File: config.mk
export PLATFORM = asap7
export DESIGN_NAME = trail_monitor_flat
export DESIGN_NICKNAME = d
export VERILOG_FILES = /design/src/rtl/trail_pkg.sv /design/src/rtl/trail_monitor_if.sv /design/src/rtl/trail_filter.sv /design/src/rtl/trail_monitor.sv /design/src/flat_wrapper.sv
export SDC_FILE = /design/constraint.sdc
export NUM_CORES = 1
export LEC_CHECK = 0
export ABC_AREA = 0
export CELL_PAD_IN_SITES_DETAIL_PLACEMENT = 2
export CELL_PAD_IN_SITES_GLOBAL_PLACEMENT = 2
export CORE_MARGIN = 3
export CORE_UTILIZATION = 25
export CORNER = TC
export DETAILED_ROUTE_END_ITERATION = 12
export DONT_BUFFER_PORTS = 1
export PLACE_DENSITY_LB_ADDON = 0.1
export RECOVER_POWER = 100
export SLEW_MARGIN = 20
export SYNTH_ARGS = -nofsm -noshare
export SYNTH_HDL_FRONTEND = slang
export SYNTH_SLANG_ARGS = --single-unit
export TNS_END_PERCENT = 30
File: constraint.sdc
# times in ps, capacitances in fF
create_clock -name clk -period 350 [get_ports clk]
set_input_delay 35 -clock clk [delete_from_list [all_inputs] [get_ports clk]]
set_output_delay 35 -clock clk [all_outputs]
set_load 3 [all_outputs]
File: src/rtl/trail_pkg.sv
// trail_pkg: shared types and Johnson trail helpers for the trail monitor
package trail_pkg;

    typedef enum logic [1:0] {HUNT, TRACK, LOCKED} state_e;

    localparam int TRAIL_STATES = 12;
    localparam int TRAIL_W      = 6;

    function automatic logic [TRAIL_W-1:0] johnson_succ(input logic [TRAIL_W-1:0] c);
        return {~c[0], c[TRAIL_W-1:1]};
    endfunction

    // Walks the ring from P0 so the code table never has to be typed out.
    function automatic logic [4:0] code_to_phase(input logic [TRAIL_W-1:0] c);
        logic [TRAIL_W-1:0] p;
        logic [4:0] r;
        p = 6'b000001;
        r = '0;
        for (int i = 0; i < TRAIL_STATES; i++) begin
            if (c == p) r = {1'b1, 4'(i)};
            p = johnson_succ(p);
        end
        return r;
    endfunction

endpackage

File: src/rtl/trail_monitor_if.sv
// trail_monitor_if: blade input and monitor status bundle
interface trail_monitor_if #(parameter int ERR_W = 8);

    logic [5:0]       blade_in;
    logic [3:0]       phase;
    logic             phase_valid;
    logic             locked;
    logic             step_pulse;
    logic             err_pulse;
    logic [ERR_W-1:0] err_count;
    logic             stall;

    modport master (
        output blade_in,
        input  phase, phase_valid, locked, step_pulse, err_pulse, err_count, stall
    );

    modport slave (
        input  blade_in,
        output phase, phase_valid, locked, step_pulse, err_pulse, err_count, stall
    );

endinterface

File: src/rtl/trail_filter.sv
// trail_filter: synchronises the blade pins and accepts a code once it has been stable
module trail_filter
    import trail_pkg::*;
#(
    parameter int SYNC_STAGES   = 2,
    parameter int STABLE_CYCLES = 16
) (
    input  logic               clk,
    input  logic               rst,
    input  logic [TRAIL_W-1:0] din,
    output logic [TRAIL_W-1:0] code,
    output logic               accept
);

    localparam int CW = $clog2(STABLE_CYCLES + 1);

    logic [SYNC_STAGES-1:0][TRAIL_W-1:0] sync_q, sync_d;
    logic [TRAIL_W-1:0] cand_q, cand_d, acc_q, acc_d;
    logic [CW-1:0]      cnt_q, cnt_d;
    logic               acc_vld_q, acc_vld_d;
    logic               same;

    // Counter saturates one past the accept value so the strobe fires only once per run.
    always_comb begin
        sync_d    = {sync_q[SYNC_STAGES-2:0], din};
        same      = sync_q[SYNC_STAGES-1] == cand_q;
        cand_d    = same ? cand_q : sync_q[SYNC_STAGES-1];
        cnt_d     = !same ? '0 : (cnt_q == CW'(STABLE_CYCLES)) ? cnt_q : cnt_q + 1'b1;
        accept    = (cnt_q == CW'(STABLE_CYCLES - 1)) && (!acc_vld_q || cand_q != acc_q);
        acc_d     = accept ? cand_q : acc_q;
        acc_vld_d = acc_vld_q | accept;
    end

    // Synchroniser chain and filter state.
    always_ff @(posedge clk) begin
        if (rst) begin
            sync_q    <= '0;
            cand_q    <= '0;
            cnt_q     <= '0;
            acc_q     <= '0;
            acc_vld_q <= 1'b0;
        end else begin
            sync_q    <= sync_d;
            cand_q    <= cand_d;
            cnt_q     <= cnt_d;
            acc_q     <= acc_d;
            acc_vld_q <= acc_vld_d;
        end
    end

    assign code = cand_q;

endmodule

File: src/rtl/trail_monitor.sv
// trail_monitor: checks a sampled blade pattern against the 12-state Johnson trail
module trail_monitor
    import trail_pkg::*;
#(
    parameter int SYNC_STAGES   = 2,
    parameter int STABLE_CYCLES = 16,
    parameter int LOCK_COUNT    = 3,
    parameter int STALL_CYCLES  = 16777216,
    parameter int ERR_W         = 8
) (
    input logic            clk,
    input logic            rst,
    trail_monitor_if.slave bus
);

    localparam int TW = (STALL_CYCLES > 1) ? $clog2(STALL_CYCLES) : 1;

    logic [TRAIL_W-1:0] code;
    logic               accept;
    logic [4:0]         pk;
    logic               vld, succ;

    state_e             state_q, state_d;
    logic [TRAIL_W-1:0] last_q, last_d;
    logic [3:0]         phase_q, phase_d, good_q, good_d;
    logic               pv_q, pv_d, locked_q, locked_d, step_q, step_d, err_q, err_d;
    logic               stall_q, stall_d;
    logic [ERR_W-1:0]   errcnt_q, errcnt_d;
    logic [TW-1:0]      tmr_q, tmr_d;

    trail_filter #(
        .SYNC_STAGES   (SYNC_STAGES),
        .STABLE_CYCLES (STABLE_CYCLES)
    ) u_filter (
        .clk    (clk),
        .rst    (rst),
        .din    (bus.blade_in),
        .code   (code),
        .accept (accept)
    );

    // Tracking FSM: classifies each accepted code and runs the stall timer while locked.
    always_comb begin
        pk       = code_to_phase(code);
        vld      = pk[4];
        succ     = vld && code == johnson_succ(last_q);
        state_d  = state_q;
        last_d   = last_q;
        phase_d  = phase_q;
        good_d   = good_q;
        pv_d     = pv_q;
        locked_d = locked_q;
        step_d   = 1'b0;
        err_d    = 1'b0;
        stall_d  = stall_q;
        tmr_d    = tmr_q;
        if (accept) begin
            tmr_d = '0;
            if (vld) begin
                stall_d = 1'b0;
                phase_d = pk[3:0];
                last_d  = code;
            end
            case (state_q)
                HUNT: begin
                    pv_d    = vld;
                    good_d  = vld ? 4'd0 : good_q;
                    state_d = vld ? TRACK : HUNT;
                end
                TRACK: begin
                    if (succ) begin
                        good_d = good_q + 4'd1;
                        if (good_q + 4'd1 == 4'(LOCK_COUNT)) begin
                            state_d  = LOCKED;
                            locked_d = 1'b1;
                        end
                    end else begin
                        err_d   = 1'b1;
                        good_d  = 4'd0;
                        pv_d    = vld;
                        state_d = vld ? TRACK : HUNT;
                    end
                end
                LOCKED: begin
                    if (succ) begin
                        step_d = 1'b1;
                    end else begin
                        err_d    = 1'b1;
                        locked_d = 1'b0;
                        good_d   = 4'd0;
                        pv_d     = vld;
                        state_d  = vld ? TRACK : HUNT;
                    end
                end
                default: state_d = HUNT;
            endcase
        end else if (state_q == LOCKED) begin
            if (tmr_q == TW'(STALL_CYCLES - 1)) begin
                stall_d  = 1'b1;
                locked_d = 1'b0;
                state_d  = HUNT;
            end else begin
                tmr_d = tmr_q + 1'b1;
            end
        end
        errcnt_d = (err_d && !(&errcnt_q)) ? errcnt_q + 1'b1 : errcnt_q;
    end

    // All tracking state and registered outputs.
    always_ff @(posedge clk) begin
        if (rst) begin
            state_q  <= HUNT;
            last_q   <= '0;
            phase_q  <= '0;
            good_q   <= '0;
            pv_q     <= 1'b0;
            locked_q <= 1'b0;
            step_q   <= 1'b0;
            err_q    <= 1'b0;
            stall_q  <= 1'b0;
            errcnt_q <= '0;
            tmr_q    <= '0;
        end else begin
            state_q  <= state_d;
            last_q   <= last_d;
            phase_q  <= phase_d;
            good_q   <= good_d;
            pv_q     <= pv_d;
            locked_q <= locked_d;
            step_q   <= step_d;
            err_q    <= err_d;
            stall_q  <= stall_d;
            errcnt_q <= errcnt_d;
            tmr_q    <= tmr_d;
        end
    end

    assign bus.phase       = phase_q;
    assign bus.phase_valid = pv_q;
    assign bus.locked      = locked_q;
    assign bus.step_pulse  = step_q;
    assign bus.err_pulse   = err_q;
    assign bus.err_count   = errcnt_q;
    assign bus.stall       = stall_q;

endmodule

File: src/flat_wrapper.sv
// flat-port wrapper written by rule: the top's interface ports become plain ports
module trail_monitor_flat import trail_pkg::*;
#(
    parameter int SYNC_STAGES   = 2,
    parameter int STABLE_CYCLES = 16,
    parameter int LOCK_COUNT    = 3,
    parameter int STALL_CYCLES  = 16777216,
    parameter int ERR_W         = 8
)
  (clk, rst, bus_blade_in, bus_phase, bus_phase_valid, bus_locked, bus_step_pulse, bus_err_pulse, bus_err_count, bus_stall);
  trail_monitor_if #(.ERR_W(ERR_W)) bus_i ();
  input logic clk;
  input logic rst;
  input wire logic [$bits(bus_i.blade_in)-1:0] bus_blade_in;
  output wire logic [$bits(bus_i.phase)-1:0] bus_phase;
  output wire logic [$bits(bus_i.phase_valid)-1:0] bus_phase_valid;
  output wire logic [$bits(bus_i.locked)-1:0] bus_locked;
  output wire logic [$bits(bus_i.step_pulse)-1:0] bus_step_pulse;
  output wire logic [$bits(bus_i.err_pulse)-1:0] bus_err_pulse;
  output wire logic [$bits(bus_i.err_count)-1:0] bus_err_count;
  output wire logic [$bits(bus_i.stall)-1:0] bus_stall;
  assign bus_i.blade_in = bus_blade_in;
  assign bus_phase = bus_i.phase;
  assign bus_phase_valid = bus_i.phase_valid;
  assign bus_locked = bus_i.locked;
  assign bus_step_pulse = bus_i.step_pulse;
  assign bus_err_pulse = bus_i.err_pulse;
  assign bus_err_count = bus_i.err_count;
  assign bus_stall = bus_i.stall;
  trail_monitor #(.SYNC_STAGES(SYNC_STAGES), .STABLE_CYCLES(STABLE_CYCLES), .LOCK_COUNT(LOCK_COUNT), .STALL_CYCLES(STALL_CYCLES), .ERR_W(ERR_W)) u_core (.clk(clk), .rst(rst), .bus(bus_i));
endmodule
After elaboration in Yosys (flattened, before gate mapping)
Index checks and enable logic that the tools add are counted.
{"block": "word_totals", "out_inout_bits": 17, "regBits": 83, "in_bits": 8}
{"block": "classes", "n_addsub": 4, "mux": 41, "reduce_logical": 25, "n_eq_ne": 28, "bitwise_logic": 6}
{"op": "two-way mux 5 bit", "n": 12}
{"op": "== test 6 bit, second input constant", "n": 6}
{"op": "adder 24 x 1 -> 24 bit, second input constant", "n": 1}
{"op": "== test 24 bit, second input constant", "n": 1}
{"op": "two-way mux 1 bit", "n": 16}
{"op": "== test 6 bit", "n": 2}
{"op": "two-way mux 2 bit", "n": 6}
{"op": "two-way mux 4 bit", "n": 3}
{"op": "one-hot mux 4 bit (3 select lines)", "n": 1}
{"op": "inequality test 3 bit, second input constant", "n": 3}
{"op": "adder 8 x 1 -> 8 bit, second input constant", "n": 1}
{"op": "AND reduction 4 bit", "n": 2}
{"op": "AND reduction 8 bit", "n": 1}
{"op": "nonzero test 2 bit", "n": 4}
{"op": "== test 6 x 1 -> 1 bit, second input constant", "n": 1}
{"op": "== test 6 x 2 -> 1 bit, second input constant", "n": 1}
{"op": "== test 6 x 3 -> 1 bit, second input constant", "n": 1}
{"op": "== test 6 x 4 -> 1 bit, second input constant", "n": 1}
{"op": "== test 6 x 5 -> 1 bit, second input constant", "n": 1}
{"op": "logical NOT 6 bit", "n": 1}
{"op": "inequality test 2 bit, second input constant", "n": 3}
{"op": "inequality test 6 bit", "n": 1}
{"op": "one-hot mux 2 bit (3 select lines)", "n": 1}
{"op": "AND reduction 3 bit", "n": 2}
{"op": "other kinds (21)", "n": 32}

Longest topological paths before layout
Gate-level depths: netlist of the first run.
{"block": "depth", "ltp_word": 18, "ltp_mapped": 9, "depth_no_buf": 6}

By module
From an unflattened synthesis of the first run, not the netlist that was laid out.
{"block": "hier_totals", "cells_unflattened": 441, "hier_area_um2": 59.209}
{"module": "trail_monitor", "cells_per_inst": 329, "area_per_inst_um2": 42.063, "seq_area_each_um2": 15.455, "n_inst": 1}
{"module": "trail_filter", "cells_per_inst": 112, "area_per_inst_um2": 17.146, "seq_area_each_um2": 8.748, "n_inst": 1}

Worst setup path after synthesis of the first run
Ideal clock, no wire load.
{"block": "synth_timing", "kind": "register to register", "start": "register u_core.tmr_q[0]", "end": "register u_core.tmr_q[18]", "path_stages_with_launch": 7, "required_ps": 332.8, "period_less_slack_ps": 329.3, "arrival_ps": 312.1, "slack_ps": 20.7, "setup_ps": 17.2, "cell_sequence": "DFFHQNx1 > OR5x1 > OR2x2 > OR4x1 > OR3x1 > XOR2x2 > AND2x2"}
{"block": "synth_via", "elab_chain_cells": 3}
{"element": "start, declared", "line": "trail_monitor.sv:29", "source": "logic [TW-1:0] tmr_q, tmr_d;"}
{"element": "start signal, assigned", "line": "trail_monitor.sv:134", "source": "tmr_q <= tmr_d;"}
{"element": "branches (longest 3 deep; another with adder 24 x 1 -> 24 bit)"}
Parallel ways; which one is timed is not known.
A chain may end at the register's enable or synchronous reset.

Worst setup path after layout of the first run
{"block": "layout_timing", "start": "register u_core.u_filter.cand_q[2], in the netlist u_core.u_filter.code[2]", "end": "register u_core.errcnt_q[2], in the netlist u_core.bus.err_count[2]"}
{"block": "layout_via", "elab_chain_cells": 18}
{"element": "start, declared", "line": "trail_filter.sv:18", "source": "logic [TRAIL_W-1:0] cand_q, cand_d, acc_q, acc_d;"}
{"element": "start signal, assigned", "line": "trail_filter.sv:44", "source": "cand_q <= cand_d;"}
{"element": "== test 6 x 1 -> 1 bit", "line": "trail_pkg.sv:20", "source": "if (c == p) r = {1'b1, 4'(i)};"}
{"element": "two-way mux 5 bit (12 in a row)", "line": "trail_pkg.sv:20"}
{"element": "logical AND 1 bit", "line": "trail_monitor.sv:46", "source": "succ = vld && code == johnson_succ(last_q);"}
{"element": "two-way mux 1 bit", "line": "trail_monitor.sv:71, trail_monitor.sv:85"}
{"element": "two-way mux 1 bit"}
{"element": "two-way mux 1 bit (*)", "line": "trail_monitor.sv:57", "source": "if (accept) begin"}
{"element": "logical AND 1 bit (*)", "line": "trail_monitor.sv:106", "source": "errcnt_d = (err_d && !(&errcnt_q)) ? errcnt_q + 1'b1 : errcnt_q;"}
{"element": "end signal, assigned", "line": "trail_monitor.sv:133", "source": "errcnt_q <= errcnt_d;"}
{"element": "end, declared", "line": "trail_monitor.sv:28", "source": "logic [ERR_W-1:0] errcnt_q, errcnt_d;"}
Every way passes the cells marked *; elsewhere a longest branch is shown, timed or not.

==> results of run 1 <==
## power breakdown
part	switching (mW)	leakage, nW	total (mW)	internal [mW]
registers	0.00213	18.3	0.284	0.281
clock network	0.0984	3.16	0.225	0.126
logic	0.0179	40.0	0.0340	0.0161
## critical path: stages, from the launching register on
cell	delay, ps
DFFHQNx1	75
BUFx3	31
NAND2x1	16
AO21x2	32
AO32x1	45
OA211x2	58
NAND3x1	34
AND3x2	32
## what timing repair did
action | CTS | global route
gates resized for setup | 0 | 2
hold endpoints to repair | 27 | 0
setup endpoints to repair | 0 | 3
hold buffers | 19 | 0
## placed cells by master, fill, tap and decap left out, types with 3 or more instances in the layout
| cell type | count |
|---|---|
| AND3x2 | 3 |
| BUFx3 | 15 |
| OAI21x1 | 13 |
| AOI21x1 | 10 |
| INVx1 | 37 |
| AND4x1 | 7 |
| OR5x1 | 5 |
| AO32x1 | 3 |
| NOR2x1 | 22 |
| AOI211x1 | 3 |
| AND2x2 | 21 |
| XOR2x2 | 9 |
| BUFx4 | 9 |
| NAND2x1 | 36 |
| BUFx2 | 23 |
| NAND3x1 | 4 |
| OR3x1 | 22 |
| XNOR2x2 | 16 |
| AO21x1 | 16 |
| OR2x2 | 12 |
| OR4x1 | 11 |
| AO221x1 | 3 |
| AND3x1 | 23 |
| DFFHQNx1 | 82 |
| AO21x2 | 3 |
| OA21x2 | 10 |
| BUFx6f | 4 |
| OA211x2 | 19 |
## cell type report
| class | count | area (µm²) | share of cell area |
|---|---|---|---|
| multi-input combinational | 286 | 30.9 | 0.470 |
| sequential | 83 | 24.2 | 0.368 |
| timing repair buffer | 42 | 3.57 | 0.0543 |
| tap | 110 | 3.21 | 0.0487 |
| clock buffer | 14 | 2.23 | 0.0339 |
| inverter | 37 | 1.62 | 0.0246 |
| clock inverter | 1 | 0.0729 | 0.00111 |
## worst max-delay path by stage
stage,end,slack (ps),depth (start not counted)
final,u_core.bus.err_count[2],11,7
after global routing,u_core.bus.err_count[4],-0.08,7
after CTS,u_core.tmr_q[11],8,5
after detailed placement,u_core.bus.err_count[4],10,6
after global placement,u_core.bus.err_count[2],14,6
after floorplan,u_core.tmr_q[18],21,6
## per-stage QoR
stage	utilization	instance area (µm²)
6_report	0.290	65.8
5_1_grt	0.290	65.8
4_1_cts	0.290	65.8
3_5_place_dp	0.274	62.1
3_3_place_gp	0.274	62.1
2_1_floorplan	-	58.7
## flip-flops by register name (all words and copies together) (netlist names)
register                   cells
u_core.u_filter.sync_d         6
u_core.state_q                 2
u_core.bus.stall               1
u_core.good_q                  4
u_core.bus.err_count           8
u_core.bus.phase               4
u_core.u_filter.cnt_q          5
u_core.bus.locked              1
u_core.u_filter.acc_q          6
u_core.last_q                  6
u_core.u_filter.code           6
u_core.tmr_q                  24
u_core.bus.phase_valid         1
u_core.bus.err_pulse           1
u_core.u_filter.sync_q         6
u_core.bus.step_pulse          1
u_core.u_filter.acc_vld_q      1
## routing by layer
layer | share of wire | up-vias | routed length (µm) | GRT usage
M1 | - | 1525 | - | -
M6 | 0 | 0 | 0 | 0
M7 | 0 | - | 0 | 0
M2 | 0.40 | 2059 | 514 | 0.0664
M5 | 0.023 | 0 | 30 | 0.00891
M4 | 0.057 | 28 | 74 | 0.0157
M3 | 0.52 | 74 | 678 | 0.0764
## logic make-up (layout without fill, tap and decap cells)
| group | count (synthesis) | after routing |
|---|---|---|
| AOI/OAI and AO/OA | 87 | 87 |
| xor gates and xnor gates | 27 | 27 |
| and+or+nand+nor | 172 | 172 |
| DFF | 83 | 83 |
| buffers and inverters | 58 | 94 |
==> summary.txt, run 1 <==
Layout
  • # diodes: 0
  • Nets: 467
  • Share of layout cells above drive strength 1: 0.346
  • Synth-to-layout area growth: 12.1%
  • Filler Cell Count: 1,190
  • Non-Filler Instances: 573

Timing
  • Sum Neg Setup Slack: 0 ps
  • Setup violators final: 0
  • Setup repair after global routing missed its margin: yes
  • Period minus WS final: 339 ps
  • Hold slack: ~14 ps
  • Final Cycle Share: 0.968
  • Max-slew violation count: 0
  • Worst slew margin: 0.627
  • Fmax: approximately 3000 MHz
  • Final hold vios: 0
  • Worst-margin pin slew: approximately 120 ps
  • Clock Skews: between 4 and 5 ps
  • Setup ws final: around 11 ps

Synthesis
  • Register bit total from synthesis: 83
  • Top-count cell post-synth: DFFHQNx1
  • Post-Synthesis Cell Area: ~60 µm²
  • Post-synthesis adder-cell area fraction: 0
  • Post-synthesis xor/xnor area fraction: 0.0742
  • Synth area leader: DFFHQNx1
  • Largest family of logic cells by synthesized area: simple AND/OR/NAND/NOR gates
  • Syn Area/Cell: 0.138 µm²
  • Ranking of synthesized cells by area: DFFHQNx1 41%, NAND2x1 5.4%, XNOR2x2 4.4%, OA211x2 3.8%, AND3x1 3.4%
  • Ys flop type: DFFHQNx1
  • Ys async rst share: 0
  • Post-synthesis cell count: 427
  • Yosys cell types: 39
  • Syn_nets: between 400 and 500
  • Area fraction in compound gates after synthesis: 0.176
  • Part of the Yosys area used for sequential elements: 0.412
  • Yosys warning count: 1
  • Most frequent cells after synthesis: 83 x DFFHQNx1, 37 x INVx1, 36 x NAND2x1
  • Simple-Gate Fraction of Synth Area: 0.275
  • Share of the synthesized area in the top cell type: 0.412

CTS
  • Num CTS Buffers: 9
  • CTS tree: done
  • Clock-pin slew on the worst setup and hold paths: ~26 ps
  • Sink Count: 83
  • H-tree depth: 3
  • Clock Tree Buf Depth: 2
  • Setup bufs post-CTS: 0
  • Root Buffer: BUFx4
  • Clock insertion delay at the later pin of the skew report: 65 ps

Route
  • Via Count: about 3.7k
  • Router iterations before antenna repair: 4
  • Vias/cell: between 6 and 7
  • Residual DRC count: 0
  • WL/cell: 2.26 µm
  • ANT nets after route: 0
  • DRT iter0 DRCs: 73
  • Routed WL: around 1300 µm

Setup path
  • Reg2reg setup slack: 11 ps
  • Startpoint Class: flop
  • Crit path kind: reg2reg
  • WP data arrival: 391 ps
  • Worst Path Max Fanout: 11
  • FF-to-FF End: u_core.bus.err_count[2]
  • Nature of the critical path endpoint: flop
  • Number of cells on the worst reg-to-reg path: 7
  • Critical Path Source: u_core.u_filter.code[2]
  • Origin of the critical flop-to-flop path: u_core.u_filter.code[2]
  • WP data required: 402 ps

Floorplanning
  • Die Ht: roughly 21 µm
  • Core area: about 230 µm²
  • Die W: around 21 µm
  • Initial Util: 0.259
  • Die area: 455 µm²
  • Row cnt: 55
  • Top Ports: 25

Hold path
  • Hold Path Class: in2reg
  • Hold endpoint: u_core.state_q[1]
  • Hold_sp: rst
  • Hold depth: 2

Power
  • VDD IR max: between 2 and 2.5 mV
  • Design Power: about 540 µW
  • Pleak: between 60 and 70 nW
  • Power per standard cell area: between 8000 and 9000 mW/mm²

Place
  • Detail Placement HPWL: approximately 970 µm
  • DP Cell Count: 539
  • Dpl ws: around 9.9 ps
  • Port Buffers: 0
  • RePlAce Congestion: ~0.5

GRT
  • First-pass GRT wire length: 2030 µm
  • Vias in the first global route: ~3.7k
  • Largest net degree at the start of global routing: 24
  • Total gr overflow: 0
  • Gr usage total: 0.0347

Status
  • Status: completed

Run
  • Max_cap viols: 0
Power figures use the tool's default switching activity.
==> run 2, diff against run 1 <==
--- a/config.mk
+++ b/config.mk
@@ -15,7 +15,7 @@
 export DONT_BUFFER_PORTS = 1
 export PLACE_DENSITY_LB_ADDON = 0.1
 export RECOVER_POWER = 100
-export SLEW_MARGIN = 20
+export SLEW_MARGIN = 30
 export SYNTH_ARGS = -nofsm -noshare
 export SYNTH_HDL_FRONTEND = slang
 export SYNTH_SLANG_ARGS = --single-unit
==> constraint.sdc (replaced) <==
# times in ps, capacitances in fF
create_clock -name clk -period 320 [get_ports clk]
set_input_delay 32 -clock clk [delete_from_list [all_inputs] [get_ports clk]]
set_output_delay 32 -clock clk [all_outputs]
set_load 3 [all_outputs]
==> summary.txt, run 2 (synthesis results as in run 1) <==
Hold path
  • Hold_sp: rst
  • Hold Path Class: in2reg

Route
  • Routed WL: roughly 1400 µm
  • Wl on M2: approximately 630 µm
  • WL/cell: around 2.1 µm
  • Vias/cell: 6.29
  • M4 routed WL: 77 µm
  • DRT iter0 DRCs: 74
  • Residual DRC count: 0
  • Via Count: 4,133
  • M3 Routed Length: between 600 and 700 µm
  • ANT nets after route: 0
  • Router iterations before antenna repair: 4

Power
  • Power per standard cell area: around 7800 mW/mm²
  • Pleak: 74.4 nW
  • VDD IR max: between 2 and 2.5 mV

CTS
  • H-tree depth: 3
  • Root Buffer: BUFx4
  • Sink Count: between 80 and 90
  • Clock Tree Buf Depth: 2
  • Num CTS Buffers: 9
  • CTS tree: done
  • Clock insertion delay at the later pin of the skew report: ~67 ps
  • Clock-pin slew on the worst setup and hold paths: approximately 26 ps

Floorplanning
  • Row cnt: 55
  • Die Ht: approximately 21 µm
  • Die area: 455 µm²
  • Core area: ~230 µm²
  • Die W: 21.3 µm
  • Initial Util: 0.259
  • Top Ports: 25

Place
  • Dpl ws: -11.9 ps
  • RePlAce Congestion: 0.532
  • Port Buffers: 0
  • Detail Placement HPWL: just over 1000 µm
  • Placement Cell Area: about 66 µm²

Timing
  • Worst-margin pin slew: 76.6 ps
  • Max-slew violation count: 0
  • Worst slew margin: 0.761
  • Final Cycle Share: 0.996
  • Period minus WS final: between 300 and 400 ps
  • Setup repair after global routing missed its margin: yes
  • Final hold vios: 0
  • Fmax: roughly 3100 MHz
  • Clock Skews: about 5.6 ps
  • Setup ws final: 1.37 ps
  • Setup violators final: 0

Setup path
  • WP data arrival: ~370 ps
  • Origin of the critical flop-to-flop path: u_core.u_filter.code[2]
  • Nature of the critical path endpoint: flop
  • WP data required: 373 ps
  • Startpoint Class: flop
  • Critical Path Source: u_core.u_filter.code[2]
  • Worst Path Max Fanout: 5
  • Crit path kind: reg2reg

GRT
  • Gr usage total: 0.0380
  • First-pass GRT wire length: roughly 2200 µm
  • Largest net degree at the start of global routing: 21
  • Total gr overflow: 0
  • Vias in the first global route: ~4.2k

Layout
  • # diodes: 0
  • Synth-to-layout area growth: 23.4%
  • Nets: about 550
  • Leading cell types in the layout, fill and taps excluded: 81 x DFFHQNx1, 64 x BUFx2, 53 x BUFx3, 37 x INVx1, 36 x NAND2x1
  • Number of flip-flops in the largest register: 24
  • Design Area, Final: between 70 and 80 µm²
  • Most common library cell in the layout ignoring fill and taps: DFFHQNx1
  • Share of layout cells above drive strength 1: 0.450
  • Filler Cell Count: around 1.3k
  • Largest register by flop count: u_core.tmr_q

Status
  • Status: completed

Run
  • Max_cap viols: 0
run 2: changes by cell type in the layout (fill, tap and decap cells not counted):
cell and change:
AND4x1 -1, DFFHQNx2 +1, BUFx6f +5, DFFHQNx1 -1, AND2x4 -1, BUFx24 -1
AND4x2 +1, BUFx2 +41, AND2x2 +1, INVx6 +1, BUFx3 +38, OA211x2 +1
BUFx10 -1
run 2: what timing repair did:
action / CTS / global route
gates resized for setup: 4 / 0
setup endpoints to repair: 13 / 15
setup buffers: 6 / 1
hold buffers: 53 / 0
hold endpoints to repair: 27 / 0
pin swaps: 6 / 10
cloned: 1 / 0
run 2: through the flow:
step,TNS [ps],power (mW),hold slack [ps],cells,utilization
floorplan,-6.28,0.352,38.0,427,-
global placement,-42.6,0.359,35.7,581,0.291
detailed placement,-59.6,0.359,34.8,581,0.291
CTS,0,0.573,5.71,656,0.320
global route,-110,0.583,9.80,657,0.319
finish,0,0.566,13.2,657,0.319
run 2: path summary, 6_finish.rpt:
check / end / slack (ps) / cells after the start
setup / recovery: u_core.bus.err_count[1] / 1 / 7
hold / removal: u_core.u_filter.code[2] / 13 / 4
setup reg to reg: u_core.bus.err_count[1] / 1 / 7
hold reg to reg: u_core.tmr_q[7] / 54 / 1
run 2: metal layers:
| layer | GRT usage | vias up | share of wire |
|---|---|---|---|
| M3 | 0.0748 | 62 | 0.47 |
| M4 | 0.0145 | 28 | 0.055 |
| M7 | 0 | - | 0 |
| M5 | 0.0117 | 0 | 0.023 |
| M1 | - | 1697 | - |
| M2 | 0.0836 | 2346 | 0.45 |
| M6 | 0 | 0 | 0 |
run 2: cell type report:
cell class / count / area [µm²] / share of cell area
repair buffers: 125 / 10.5 / 0.146
well taps: 110 / 3.21 / 0.0443
flip-flops and latches: 83 / 24.2 / 0.334
multi-input cells: 287 / 31.0 / 0.428
inverters: 37 / 1.62 / 0.0223
clock buffers: 13 / 1.66 / 0.0229
clock inverters: 2 / 0.190 / 0.00262
run 2: worst max-delay path: stages (launching register included):
cell      delay (ps)
DFFHQNx2          75
XNOR2x2           35
AND4x2            41
AOI221x1          27
OA211x2           64
BUFx6f            27
NAND2x1           10
AND3x1            25
run 2: where the power goes:
| part | internal, mW | switching [mW] |
|---|---|---|
| sequential | 0.308 | 0.00216 |
| combinational | 0.0252 | 0.0209 |
| clock | 0.0996 | 0.110 |
==> run 3, diff against run 2 <==
--- a/config.mk
+++ b/config.mk
@@ -15,6 +15,7 @@
 export DONT_BUFFER_PORTS = 1
 export PLACE_DENSITY_LB_ADDON = 0.1
 export RECOVER_POWER = 100
+export REMOVE_ABC_BUFFERS = 1
 export SLEW_MARGIN = 30
 export SYNTH_ARGS = -nofsm -noshare
 export SYNTH_HDL_FRONTEND = slang
==> constraint.sdc (replaced) <==
# times in ps, capacitances in fF
create_clock -name clk -period 400 [get_ports clk]
set_input_delay 40 -clock clk [delete_from_list [all_inputs] [get_ports clk]]
set_output_delay 40 -clock clk [all_outputs]
set_load 3 [all_outputs]
==> summary.txt, run 3 (synthesis results as in run 1) <==
Status
  • Status: completed

Setup path
  • Startpoint Class: flop
  • Nature of the critical path endpoint: flop
  • WP data arrival: around 430 ps
  • WP data required: 453 ps
  • Worst Path Max Fanout: 11
  • Crit path kind: reg2reg

Power
  • Reg power frac: 0.520
  • VDD IR max: between 2 and 2.5 mV
  • Pleak: around 58 nW
  • Power per standard cell area: 7480 mW/mm²
  • Comb pwr share: 0.053
  • Net Switching: ~110 µW
  • Switching share of total power: 0.239
  • Cell internal pwr: approximately 360 µW
  • Clk pwr share: 0.427

Timing
  • Clock Skews: ~5.9 ps
  • Sum Neg Setup Slack: 0 ps
  • Max-slew violation count: 0
  • Hold slack: around 5.6 ps
  • Final hold vios: 0
  • Period minus WS final: 377 ps
  • Worst-margin pin slew: ~160 ps
  • Final Cycle Share: 0.943
  • Setup violators final: 0
  • Setup repair after global routing missed its margin: no
  • Fmax: 2650 MHz
  • Worst slew margin: 0.498

Floorplanning
  • Die area: between 400 and 500 µm²
  • Die Ht: about 21 µm
  • Top Ports: 25
  • Row cnt: 55
  • Initial Util: 0.259
  • Die W: roughly 21 µm
  • Core area: roughly 230 µm²

CTS
  • Clock insertion delay at the later pin of the skew report: roughly 67 ps
  • CTS tree: done
  • Clock-pin slew on the worst setup and hold paths: 31 ps
  • H-tree depth: 3
  • Root Buffer: BUFx4
  • Sink Count: a little over 80
  • Num CTS Buffers: 9
  • Clock Tree Buf Depth: 2

Layout
  • Share of layout cells above drive strength 1: 0.315
  • # diodes: 0
  • Synth-to-layout area growth: 9.16%
  • Leading cell types in the layout, fill and taps excluded: 83 x DFFHQNx1, 37 x INVx1, 36 x NAND2x1, 23 x AND2x2, 23 x AND3x1
  • Filler Cell Count: around 1.1k
  • Non-Filler Instances: 557
  • Nets: 450
  • Largest register by flop count: u_core.tmr_q
  • Area occupied by multi-input gates: between 30 and 40 µm²
  • Number of flip-flops in the largest register: 24
  • Most common library cell in the layout ignoring fill and taps: DFFHQNx1
  • Flip-flop and latch area: 24.2 µm²

GRT
  • Gr usage total: 0.0342
  • First-pass GRT wire length: approximately 2000 µm
  • Vias in the first global route: about 3.6k
  • Total gr overflow: 0
  • Largest net degree at the start of global routing: 23

Route
  • Routed WL: around 1300 µm
  • Via Count: ~3.6k
  • ANT nets after route: 0
  • Router iterations before antenna repair: 4
  • Vias/cell: 6.50
  • Residual DRC count: 0
  • WL/cell: ~2.3 µm
  • DRT iter0 DRCs: 140

Place
  • Detail Placement HPWL: around 940 µm
  • Port Buffers: 0
  • RePlAce Congestion: 0.527
  • DP Cell Count: about 520

Hold path
  • Hold Path Class: in2reg

Run
  • Max_cap viols: 0
[run 3: final cells by class]
class / instances / share of cell area
clock buffers: 12 / 0.0312
clock inverters: 4 / 0.00637
inverters: 37 / 0.0253
multi-input cells: 286 / 0.480
flip-flops and latches: 83 / 0.378
well taps: 110 / 0.0500
repair buffers: 25 / 0.0293
[run 3: stage by stage]
step,instance area [µm²],worst slack [ps],util,power (mW)
final,64.1,22.8,0.282,0.479
after global placement,60.5,41.4,0.267,0.281
after detailed placement,60.5,34.9,0.267,0.281
after floorplan,56.7,50.9,-,0.278
after CTS,63.9,29.9,0.281,0.485
after global routing,64.1,10.9,0.282,0.493
[run 3: metal layers]
metal	wire length, µm	track usage	part of all wire	vias to the layer above
M1	-	-	-	1493
M2	550	0.0724	0.43	2020
M3	607	0.0666	0.47	89
M4	105	0.0201	0.082	16
M5	17	0.00753	0.013	0
M6	0	0	0	0
M7	0	0	0	-
[run 3: path summary, 6_finish.rpt]
kind | slack [ps] | start | cells past startpoint | endpoint
min reg2reg | 48 | u_core.u_filter.sync_d[6] | 1 | u_core.u_filter.sync_q[6]
max | 23 | u_core.u_filter.code[1] | 6 | u_core.good_q[3]
min | 6 | bus_blade_in[4] | 3 | u_core.u_filter.sync_d[10]
max reg2reg | 23 | u_core.u_filter.code[1] | 6 | u_core.good_q[3]
[run 3: critical path, cell delays in order, from the launching register on]
cell	delay, ps
DFFHQNx1	94
OR4x2	69
AND2x2	27
AOI22x1	48
AO21x1	45
AO211x2	38
AND5x2	38
[run 3: repair_timing]
action | CTS | global route
gates resized for setup | 0 | 0
hold buffers | 13 | 5
setup buffers | 0 | 0
hold endpoints to repair | 27 | 5
[run 3: power groups by stage]
stage	clock, mW	combinational, mW	sequential, mW
floorplan	0	0.0180	0.260
global placement	0	0.0215	0.260
detailed placement	0	0.0215	0.260
CTS	0.211	0.0252	0.249
global route	0.216	0.0272	0.249
finish	0.205	0.0256	0.249
